File: src/rtl/prio_enc_pkg.sv
// Shared definitions for the priority-encoder family: mode encodings and
// a width helper that never returns zero.
package prio_enc_pkg;

   localparam logic MODE_FIXED = 1'b0;
   localparam logic MODE_RR    = 1'b1;

   // Index width for n lines; at least 1 bit so a 2-line (or degenerate) encoder
   // still has a legal index port.
   function automatic int clog2_safe(input int n);
      return (n <= 2) ? 1 : $clog2(n);
   endfunction

endpackage

File: src/rtl/rr_pick.sv
// Combinational winner selection. Fixed mode picks the highest set index.
// Round-robin rotates the request vector so that line ptr lands at bit 0,
// picks the lowest set bit of the rotated vector and maps it back.
module rr_pick
   import prio_enc_pkg::*;
#(
   parameter  int N = 8,
   localparam int W = clog2_safe(N)
) (
   input  logic [N-1:0] req,
   input  logic [W-1:0] ptr,
   input  logic         mode,
   output logic [W-1:0] idx,
   output logic         any,
   output logic         multi
);

   logic [N-1:0] rot;
   logic [W-1:0] fix_idx;
   logic [W-1:0] rot_off;
   logic [W-1:0] rr_idx;
   logic [W:0]   unrot_sum;

   // Rotation with an explicit modulo-N wrap so non-power-of-2 N works;
   // ptr <= N-1 keeps the sum below 2N, so one subtraction suffices.
   genvar gi;
   generate
      for (gi = 0; gi < N; gi++) begin : g_rot
         logic [W:0]   src_sum;
         logic [W-1:0] src;
         assign src_sum = {1'b0, ptr} + (W+1)'(gi);
         assign src     = (src_sum >= (W+1)'(N)) ? W'(src_sum - (W+1)'(N)) : W'(src_sum);
         assign rot[gi] = req[src];
      end
   endgenerate

   // Fixed priority: the last assignment in an ascending scan is the highest set bit.
   always_comb begin
      fix_idx = '0;
      for (int i = 0; i < N; i++) begin
         if (req[i]) fix_idx = W'(i);
      end
   end

   // Round-robin offset: the last assignment in a descending scan is the lowest set bit.
   always_comb begin
      rot_off = '0;
      for (int i = N - 1; i >= 0; i--) begin
         if (rot[i]) rot_off = W'(i);
      end
   end

   assign unrot_sum = {1'b0, rot_off} + {1'b0, ptr};

   // Map the rotated offset back to an absolute line number, wrapping at N.
   always_comb begin
      if (unrot_sum >= (W+1)'(N)) rr_idx = W'(unrot_sum - (W+1)'(N));
      else                        rr_idx = W'(unrot_sum);
   end

   assign any   = |req;
   // Clearing the lowest set bit leaves something only if two or more were set.
   assign multi = |(req & (req - N'(1)));
   assign idx   = !any ? '0 : ((mode == MODE_RR) ? rr_idx : fix_idx);

endmodule

File: src/rtl/prio_encoder_rr.sv
// Registered N-to-log2(N) encoder with valid/ready on both sides. Holds the
// one-deep output register, the handshake and the round-robin pointer.
module prio_encoder_rr
   import prio_enc_pkg::*;
#(
   parameter  int N = 8,
   localparam int W = clog2_safe(N)
) (
   input  logic         clk,
   input  logic         rst,
   input  logic [N-1:0] req,
   input  logic         mode,
   input  logic         in_valid,
   output logic         in_ready,
   output logic         out_valid,
   input  logic         out_ready,
   output logic [W-1:0] out_idx,
   output logic         out_any,
   output logic         out_multi
);

   logic [W-1:0] ptr_reg;
   logic [W-1:0] pick_idx;
   logic         pick_any;
   logic         pick_multi;
   logic         accept;

   rr_pick #(.N(N)) u_pick (
      .req   (req),
      .ptr   (ptr_reg),
      .mode  (mode),
      .idx   (pick_idx),
      .any   (pick_any),
      .multi (pick_multi)
   );

   // Accept whenever the slot is empty or being drained this cycle.
   assign in_ready = !out_valid | out_ready;
   assign accept   = in_valid & in_ready;

   // Output register and pointer; the pointer only moves on a round-robin win.
   always_ff @(posedge clk or posedge rst) begin
      if (rst) begin
         out_valid <= 1'b0;
         out_idx   <= '0;
         out_any   <= 1'b0;
         out_multi <= 1'b0;
         ptr_reg   <= '0;
      end else begin
         if (accept) begin
            out_valid <= 1'b1;
            out_idx   <= pick_idx;
            out_any   <= pick_any;
            out_multi <= pick_multi;
            if ((mode == MODE_RR) && pick_any) begin
               ptr_reg <= (pick_idx == W'(N - 1)) ? '0 : pick_idx + W'(1);
            end
         end else if (out_ready) begin
            out_valid <= 1'b0;
         end
      end
   end

endmodule

File: config.mk
export PLATFORM = ihp-sg13g2
export DESIGN_NAME = prio_encoder_rr
export DESIGN_NICKNAME = d
export VERILOG_FILES = /design/src/rtl/prio_enc_pkg.sv /design/src/rtl/rr_pick.sv /design/src/rtl/prio_encoder_rr.sv
export SDC_FILE = /design/constraint.sdc
export NUM_CORES = 1
export LEC_CHECK = 0
export CAP_MARGIN = 10
export CELL_PAD_IN_SITES_DETAIL_PLACEMENT = 1
export CELL_PAD_IN_SITES_GLOBAL_PLACEMENT = 2
export CORE_UTILIZATION = 37
export CTS_CLUSTER_SIZE = 8
export DETAILED_ROUTE_END_ITERATION = 6
export DONT_BUFFER_PORTS = 1
export PLACE_DENSITY_LB_ADDON = 0.1
export SLEW_MARGIN = 10
export SYNTH_ARGS = -nofsm -noshare
export SYNTH_HDL_FRONTEND = slang
export SYNTH_HIERARCHICAL = 1
export SYNTH_SLANG_ARGS = --single-unit
File: constraint.sdc
create_clock -name clk -period 2.1 [get_ports clk]
set_input_delay 0.42 -clock clk [delete_from_list [all_inputs] [get_ports clk]]
set_output_delay 0.42 -clock clk [all_outputs]
set_load 0.01 [all_outputs]
==> results of run 1 <==
-- final cells by class --
cell class / count / share of cell area, %
Multi-Input combinational cell: 141 / 68.22
Clock buffer: 3 / 1.691
Inverter: 11 / 2.537
Clock inverter: 1 / 0.2114
Sequential cell: 9 / 17.27
Timing Repair Buffer: 29 / 10.08
-- routing by layer --
metal / routed length (µm) / GRT usage (%) / up-vias
Metal1: - / - / 689
Metal4: 40 / 0 / 0
Metal3: 2587 / 9.571 / 8
Metal5: 0 / 0 / -
Metal2: 3048 / 14.72 / 673
-- path summary, 6_finish.rpt --
kind,startpoint,endpoint,cells after the start,slack (ps)
setup / recovery,ptr_reg[0],ptr_reg[1],12,110
hold / removal,in_valid,out_valid,1,350
setup reg to reg,ptr_reg[0],ptr_reg[1],12,110
hold reg to reg,out_idx[1],out_idx[1],1,350
max in group asynchronous,rst,out_valid,2,1410
min in group asynchronous,rst,out_multi,1,390
-- cell usage after synthesis, types with 5 or more instances --
cell and count:
mux4_1 8, dfrbpq_1 9, and2_1 6, buf_2 6, a21oi_1 8, o21ai_1 12
nand2b_1 9, xnor2_1 5, a221oi_1 5, nor4_1 9, nand2_1 5, nor3_1 7
mux2_1 16, nor2_1 21, inv_1 10, buf_1 5, nand3_1 6
-- power by group --
| group | total [mW] | switching, mW | internal, mW |
|---|---|---|---|
| registers | 0.360 | 0.0521 | 0.308 |
| logic | 1.16 | 0.552 | 0.604 |
| clock network | 0.0957 | 0.0417 | 0.0538 |
-- what timing repair did --
| item | 4_1_cts | 5_1_grt |
|---|---|---|
| resized for setup | 0 | 10 |
| setup buffers | 0 | 6 |
| setup endpoints to repair | 0 | 6 |
-- through the flow --
step / hold slack (ps) / instances
detailed placement: 351.0 / 184
floorplan: 298.3 / 177
CTS: 343.4 / 188
global placement: 349.8 / 184
finish: 346.6 / 194
global route: 350.5 / 194
-- kinds of logic after synthesis --
| kind of cell | after synthesis | share of synthesized area, % |
|---|---|---|
| AOI/OAI and AO/OA | 32 | 13.84 |
| xor gates and xnor gates | 6 | 3.574 |
| buffers and inverters | 27 | 10.50 |
| DFF | 9 | 18.09 |
| muxes | 24 | 24.42 |
| and+or+nand+nor | 79 | 29.56 |
==> flow_metrics.env, run 1 <==
export IMPL_status="complete, no violations"
export IMPL_synth_seq_cells=9
export IMPL_syn_nets=190
export IMPL_worst_setup_path_end_kind="flop"
export IMPL_relSlewSlack_pct=87.47
export IMPL_worstPathRequired_ps=2150
export IMPL_grt_overflow=0
export IMPL_clkSinkCount=9
export IMPL_leakage_nw=230.2
export IMPL_critical_path_cell_chain="buf_1 > mux2_1 > mux4_1 > buf_1 > nand2b_1 > nand3b_1 > xnor2_1 > xnor2_1 > a221oi_1 > buf_2 > xor2_1 > mux2_1"
export IMPL_drt_first_iter_violations=86
export IMPL_yosys_warnings=4
export IMPL_drv_slew=0
export IMPL_die_x_um=116.2
export IMPL_cts_buffers=3
export IMPL_place_area_um2=2448
export IMPL_num_rows=21
export IMPL_drtAntennaViolNets=0
export IMPL_worstSetupPathType="flop to flop"
export IMPL_grt_pass1_wl_um=9302
export IMPL_tightest_slew_ps=314.1
export IMPL_syn_area_um2=2437
export IMPL_first_pass_iters=4
export IMPL_critPathSlowestCell="dfrbpq_2"
export IMPL_finish_instance_area_um2=2575
export IMPL_grt_pass1_vias=1456
export IMPL_avgSynthCellArea_um2=13.77
export IMPL_place_hpwl_um=4424
export IMPL_post_route_util_pct=40.22
export IMPL_cp_data_arrival_time_ps=2050
export IMPL_place_congestion=0.4793
export IMPL_cp_num_buf_inv=3
export IMPL_multi_input_area_um2=1756
export IMPL_finalHoldViolCount=0
export IMPL_io_buffers=0
export IMPL_preCtsSetupSlack_ps=-7.167
export IMPL_synthFlopType="dfrbpq_1"
export IMPL_period_share_pct=94.94
export IMPL_setup_tns_ps=0
export IMPL_synth_cell_types=31
export IMPL_dieHeight_um=116.2
export IMPL_core_um2=6401
export IMPL_synthTopCellsByArea="dfrbpq_1 18%, mux4_1 13%, mux2_1 12%"
export IMPL_finalSetupViolCount=0
export IMPL_vias=1370
export IMPL_h_tree_depth=1
export IMPL_drv_fanout=0
export IMPL_final_common_cell="buf_1"
export IMPL_cts_buffer_depth=2
export IMPL_antenna_cells=0
export IMPL_seq_area_frac_synth_pct=18.09
export IMPL_drive_above_1_share_pct=9.794
export IMPL_die_area_um2=13490
export IMPL_nWellTaps=0
export IMPL_synth_top_area_share_pct=18.09
export IMPL_cpPeakStageDelay_ps=230
export IMPL_critPathTopFamily="multiplexers"
export IMPL_grt_setup_unrepaired="true"
export IMPL_seqCellArea_um2=444.5
export IMPL_start_util_pct=38.07
export IMPL_nets=208
export IMPL_clk_pin_slew_ps=40
export IMPL_p_per_area_nw_per_um2=625.6
export IMPL_worst_slack_ps=106.3
export IMPL_drt_total_wl_um=5675
export IMPL_peakVddDrop_v=0.002537
export IMPL_grt_max_degree=16
export IMPL_fin_crit_ps=1994
export IMPL_synthesis_instances=177
export IMPL_cp_start_kind="flop"
export IMPL_clock_latency_ps=170
export IMPL_num_fill_cells=475
export IMPL_viasPerCell=7.062
export IMPL_antenna_found_initial=0
export IMPL_postCtsHoldBufs=0
export IMPL_area_delta_synth_final_pct=5.659
export IMPL_fin_skew_ps=3.414
export IMPL_clockRootBuffer="buf_4"
export IMPL_p_total_mw=1.611
export IMPL_cts_tree="built"
export IMPL_hp_class="input port to flop"
export IMPL_grt_usage_pct=5.906
export IMPL_synth_largest_area_cell="dfrbpq_1"
export IMPL_final_cell_mix="21 x buf_1, 20 x nor2_1, 16 x mux2_1"
export IMPL_critPathMaxFanout=4
export IMPL_cap_viol_max_count=0
export IMPL_ios=20
export IMPL_fmax_ghz=0.5016
export IMPL_wl_per_cell_um=29.25
export IMPL_drcViolationCount=0
Note: power is estimated with default switching activity, not from simulation.
==> inputs of run 2 (changes only) <==
--- a/config.mk
+++ b/config.mk
@@ -12,6 +12,7 @@
 export CTS_CLUSTER_SIZE = 8
 export DETAILED_ROUTE_END_ITERATION = 6
 export DONT_BUFFER_PORTS = 1
+export MAX_ROUTING_LAYER = Metal4
 export PLACE_DENSITY_LB_ADDON = 0.1
 export SLEW_MARGIN = 10
 export SYNTH_ARGS = -nofsm -noshare
==> run 2 against run 1 <==
- global-route usage increased by 2.4 points
- sequential cell count unchanged
- combinational power barely moved
- setup slack worse by 0.77 ps
- die area is the same
- clock skew down 1.7 ps
- routed wire length fell by 0.11%
- via count grew 1.3%
==> flow_metrics.env, run 2 (synthesized netlist as in run 1, its figures left out) <==
export IMPL_status="complete, no violations"
export IMPL_grt_overflow=0
export IMPL_drt_first_iter_violations=114
export IMPL_cp_start_kind="flop"
export IMPL_clock_latency_ps=170
export IMPL_fin_crit_ps=1994
export IMPL_cts_buffers=3
export IMPL_grt_pass1_wl_um=9381
export IMPL_cpPeakStageDelay_ps=230
export IMPL_cts_buffer_depth=2
export IMPL_cp_data_arrival_time_ps=2050
export IMPL_final_cell_mix="21 x buf_1, 20 x nor2_1, 16 x mux2_1"
export IMPL_clkSinkCount=9
export IMPL_drtAntennaViolNets=0
export IMPL_cap_viol_max_count=0
export IMPL_nWellTaps=0
export IMPL_cp_num_buf_inv=3
export IMPL_drive_above_1_share_pct=9.794
export IMPL_critPathMaxFanout=4
export IMPL_worstSetupPathType="flop to flop"
export IMPL_grt_pass1_vias=1443
export IMPL_leakage_nw=230.2
export IMPL_postCtsHoldBufs=0
export IMPL_worst_setup_path_end_kind="flop"
export IMPL_final_common_cell="buf_1"
export IMPL_drv_slew=0
export IMPL_grt_usage_pct=8.292
export IMPL_die_area_um2=13490
export IMPL_antenna_cells=0
export IMPL_num_fill_cells=475
export IMPL_first_pass_iters=4
export IMPL_grt_max_degree=16
export IMPL_hp_class="input port to flop"
export IMPL_clockRootBuffer="buf_4"
export IMPL_clk_pin_slew_ps=40
export IMPL_num_rows=21
export IMPL_period_share_pct=94.97
export IMPL_dieHeight_um=116.2
export IMPL_finalHoldViolCount=0
export IMPL_drcViolationCount=0
export IMPL_place_congestion=0.5927
export IMPL_viasPerCell=7.155
export IMPL_die_x_um=116.2
export IMPL_antenna_found_initial=0
export IMPL_pwr_share_clk_pct=5.8
export IMPL_critPathSlowestCell="dfrbpq_2"
export IMPL_drv_fanout=0
export IMPL_worstPathRequired_ps=2150
export IMPL_p_seq_share_pct=22.3
export IMPL_h_tree_depth=1
export IMPL_critical_path_cell_chain="buf_1 > mux2_1 > mux4_1 > buf_1 > nand2b_1 > nand3b_1 > xnor2_1 > xnor2_1 > a221oi_1 > buf_2 > xor2_1 > mux2_1"
export IMPL_drt_total_wl_um=5669
export IMPL_tightest_slew_ps=323.0
export IMPL_ios=20
export IMPL_finalSetupViolCount=0
export IMPL_post_route_util_pct=40.22
export IMPL_place_hpwl_um=4424
export IMPL_preCtsSetupSlack_ps=-7.167
export IMPL_wl_per_cell_um=29.22
export IMPL_relSlewSlack_pct=87.12
export IMPL_peakVddDrop_v=0.002559
export IMPL_fin_skew_ps=1.698
export IMPL_nets=208
export IMPL_intPower_mw=0.9652
export IMPL_fin_hold_ws_ps=346.9
export IMPL_critPathTopFamily="multiplexers"
export IMPL_power_frac_comb_pct=71.9
export IMPL_vias=1388
export IMPL_swShare_pct=40.17
export IMPL_io_buffers=0
export IMPL_core_um2=6401
export IMPL_power_switching_mw=0.6483
export IMPL_area_delta_synth_final_pct=5.659
export IMPL_start_util_pct=38.07
export IMPL_worst_slack_ps=105.5
export IMPL_p_per_area_nw_per_um2=626.8
export IMPL_grt_setup_unrepaired="true"
export IMPL_cts_tree="built"
export IMPL_fmax_ghz=0.5014
-- run 2: cell counts in the layout (fill, tap and decap cells not counted) --
No cell type changed its count.
-- run 2: power groups by stage --
stage | clock network (mW) | registers, mW | logic [mW]
global placement | 0 | 0.359 | 1.07
finish | 0.0944 | 0.360 | 1.16
CTS | 0.0978 | 0.358 | 1.10
detailed placement | 0 | 0.361 | 1.09
global route | 0.105 | 0.368 | 1.28
floorplan | 0 | 0.332 | 0.903
-- run 2: stage by stage --
step                TNS, ps  area [µm²]  std cells  power [mW]
finish                    0        2575        194       1.614
CTS                       0        2497        188       1.551
global route         -163.4        2575        194       1.757
global placement          0        2448        184       1.428
floorplan            -19.05        2468        177       1.235
detailed placement   -8.371        2448        184       1.450
-- run 2: cell type report --
type	count	area [µm²]	share of cell area, %
clock buffers	3	43.55	1.691
clock inverters	1	5.443	0.2114
flip-flops and latches	9	444.5	17.27
multi-input cells	141	1756	68.22
inverters	11	65.32	2.537
repair buffers	29	259.5	10.08
-- run 2: timing repair --
item,4_1_cts,5_1_grt
gates resized for setup,0,10
endpoints found under the setup margin,0,6
setup buffers,0,6
-- run 2: worst paths after layout --
| check | from | slack [ps] | cells after the start | endpoint |
|---|---|---|---|---|
| setup / recovery | ptr_reg[0] | 110 | 12 | ptr_reg[1] |
| hold / removal | in_valid | 350 | 1 | out_valid |
| setup reg to reg | ptr_reg[0] | 110 | 12 | ptr_reg[1] |
| hold reg to reg | out_idx[1] | 350 | 1 | out_idx[1] |
| max in group asynchronous | rst | 1410 | 2 | out_valid |
| min in group asynchronous | rst | 390 | 1 | out_multi |
-- run 2: metal layers --
layer   routed length, µm  global-route usage [%]
Metal5                  0                       -
Metal4                 42                       0
Metal3               2585                   9.519
Metal2               3041                   14.93
==> inputs of run 3 (changes only) <==
--- a/config.mk
+++ b/config.mk
@@ -8,7 +8,7 @@
 export CAP_MARGIN = 10
 export CELL_PAD_IN_SITES_DETAIL_PLACEMENT = 1
 export CELL_PAD_IN_SITES_GLOBAL_PLACEMENT = 2
-export CORE_UTILIZATION = 37
+export CORE_UTILIZATION = 30
 export CTS_CLUSTER_SIZE = 8
 export DETAILED_ROUTE_END_ITERATION = 6
 export DONT_BUFFER_PORTS = 1
==> run 3 against run 2 <==
- hold slack better by 2.9 ps
- routed wire length rose by 7.6%
- core utilization fell by 5.3 points
- sequential share of layout area decreased by 0.94 points
- clock skew is essentially flat
- clock power decreased by 3.1%
- sequential power fell by 1%
- critical path depth increased by 1
==> flow_metrics.env, run 3 (synthesized netlist as in run 1, its figures left out) <==
export IMPL_grt_max_degree=16
export IMPL_drv_fanout=0
export IMPL_worstRegToRegCells=13
export IMPL_status="complete, no violations"
export IMPL_cts_tree="built"
export IMPL_cap_viol_max_count=0
export IMPL_fmax_ghz=0.4905
export IMPL_critPathSlowestCell="mux4_1"
export IMPL_ios=20
export IMPL_pwr_share_clk_pct=5.3
export IMPL_swShare_pct=39.55
export IMPL_timing_reg2reg_setup_slack_ps=60
export IMPL_first_pass_iters=4
export IMPL_p_seq_share_pct=20.6
export IMPL_hold_start="in_valid"
export IMPL_relSlewSlack_pct=86.71
export IMPL_antenna_found_initial=0
export IMPL_drtAntennaViolNets=0
export IMPL_leakage_nw=307.6
export IMPL_cp_num_buf_inv=3
export IMPL_final_cell_mix="32 x buf_1, 21 x nor2_1, 16 x mux2_1"
export IMPL_period_share_pct=97.07
export IMPL_dieHeight_um=125.1
export IMPL_peakVddDrop_v=0.004312
export IMPL_core_um2=7804
export IMPL_grtUsagemetal3_pct=8.265
export IMPL_r2r_end="ptr_reg[2]"
export IMPL_intPower_mw=1.044
export IMPL_cpPeakStageDelay_ps=240
export IMPL_hp_class="input port to flop"
export IMPL_worst_setup_path_end_kind="flop"
export IMPL_num_fill_cells=597
export IMPL_top_usage_layer="Metal2"
export IMPL_final_common_cell="buf_1"
export IMPL_nWellTaps=0
export IMPL_start_util_pct=31.23
export IMPL_cp_start_kind="flop"
export IMPL_critPathMaxFanout=3
export IMPL_power_frac_comb_pct=74.1
export IMPL_post_route_util_pct=34.90
export IMPL_grtUsagemetal2_pct=13.97
export IMPL_power_switching_mw=0.6831
export IMPL_area_delta_synth_final_pct=11.76
export IMPL_die_area_um2=15660
export IMPL_finalHoldViolCount=0
export IMPL_viasPerCell=6.742
export IMPL_cp_data_arrival_time_ps=2090
export IMPL_drcViolationCount=0
export IMPL_drive_above_1_share_pct=11.00
export IMPL_io_buffers=0
export IMPL_min_path_cells=1
export IMPL_finalSetupViolCount=0
export IMPL_clockRootBuffer="buf_4"
export IMPL_die_x_um=125.1
export IMPL_clock_latency_ps=170
export IMPL_cts_buffer_depth=2
export IMPL_num_rows=23
export IMPL_critical_path_cell_chain="buf_8 > buf_1 > mux2_1 > mux4_1 > a21o_1 > or3_1 > nand3b_1 > buf_1 > a21oi_2 > or2_1 > a221oi_1 > xnor2_1 > mux2_1"
export IMPL_place_hpwl_um=4862
export IMPL_path_depth=13
export IMPL_vias=1409
export IMPL_fin_crit_ps=2039
export IMPL_fin_skew_ps=2.186
export IMPL_crit_reg2reg_launch="ptr_reg[0]"
export IMPL_p_per_area_nw_per_um2=634.2
export IMPL_h_tree_depth=1
export IMPL_fin_hold_ws_ps=349.8
export IMPL_tightest_slew_ps=333.4
export IMPL_worstSetupPathType="flop to flop"
export IMPL_worstPathRequired_ps=2150
export IMPL_use_metal4_pct=0
export IMPL_critPathTopFamily="multiplexers"
export IMPL_drt_total_wl_um=6099
export IMPL_grt_pass1_wl_um=9712
export IMPL_seqCellArea_um2=444.5
export IMPL_place_congestion=0.5967
export IMPL_drv_slew=0
export IMPL_nets=223
export IMPL_grt_usage_pct=7.499
export IMPL_clk_pin_slew_ps=40
export IMPL_clkSinkCount=9
export IMPL_wl_per_cell_um=29.18
export IMPL_grt_overflow=0
export IMPL_drt_first_iter_violations=73
export IMPL_antenna_cells=0
export IMPL_grt_setup_unrepaired="true"
export IMPL_multi_input_area_um2=1767
export IMPL_cts_buffers=3
export IMPL_grt_pass1_vias=1468
export IMPL_hold_end="out_valid"
[run 3: cell types whose count changed in the layout (fill, tap and decap cells not counted), sizes merged]
cell,change
buf,+15
[run 3: metal layers]
| metal | up-vias | wire length, µm |
|---|---|---|
| Metal3 | 20 | 2720 |
| Metal5 | - | 0 |
| Metal1 | 712 | - |
| Metal2 | 677 | 3254 |
| Metal4 | 0 | 123 |
[run 3: final cells by class]
type                            instances  share of cell area [%]
Timing Repair Buffer                   44                   14.72
Multi-Input combinational cell        141                   64.89
Clock buffer                            3                   1.599
Clock inverter                          1                  0.1999
Inverter                               11                   2.265
Sequential cell                         9                   16.32
[run 3: what timing repair did]
action	in CTS	in global routing
hold buffers	0	0
setup endpoints to repair	0	5
setup buffers	0	3
hold endpoints to repair	0	0
resized for setup	0	16
[run 3: worst max path at each step]
stage                           from         end  slack [ps]
after floorplan               req[5]  ptr_reg[2]         -20
after global placement        req[6]  ptr_reg[2]          20
after detailed placement      req[6]  ptr_reg[2]         -20
after CTS                 ptr_reg[0]  ptr_reg[2]          20
after global routing      ptr_reg[0]  ptr_reg[2]         -60
final                     ptr_reg[0]  ptr_reg[2]          60
[run 3: worst reg2reg max path, stage delays in order (launching register included)]
cell and delay, ps:
dfrbpq_2 210, buf_8 80, buf_1 80, mux2_1 200
mux4_1 240, a21o_1 130, or3_1 150, nand3b_1 60
buf_1 100, a21oi_2 70, or2_1 100, a221oi_1 230
xnor2_1 150, mux2_1 120
[run 3: power by group through the flow]
stage	logic [mW]	clock network (mW)	registers, mW
after floorplan	0.903	0	0.332
after global placement	1.16	0	0.356
after detailed placement	1.18	0	0.354
after CTS	1.19	0.0947	0.353
after global routing	1.40	0.101	0.366
final	1.28	0.0915	0.356
[run 3: stage by stage]
stage | cells | setup slack (ps) | total power, mW | TNS, ps | instance area, µm²
5_1_grt | 209 | -58.54 | 1.862 | -137.7 | 2723
3_3_place_gp | 202 | 18.91 | 1.516 | 0 | 2564
2_1_floorplan | 177 | -19.05 | 1.235 | -19.05 | 2468
3_5_place_dp | 202 | -17.86 | 1.535 | -17.86 | 2564
4_1_cts | 206 | 19.62 | 1.633 | 0 | 2613
6_report | 209 | 61.43 | 1.727 | 0 | 2723
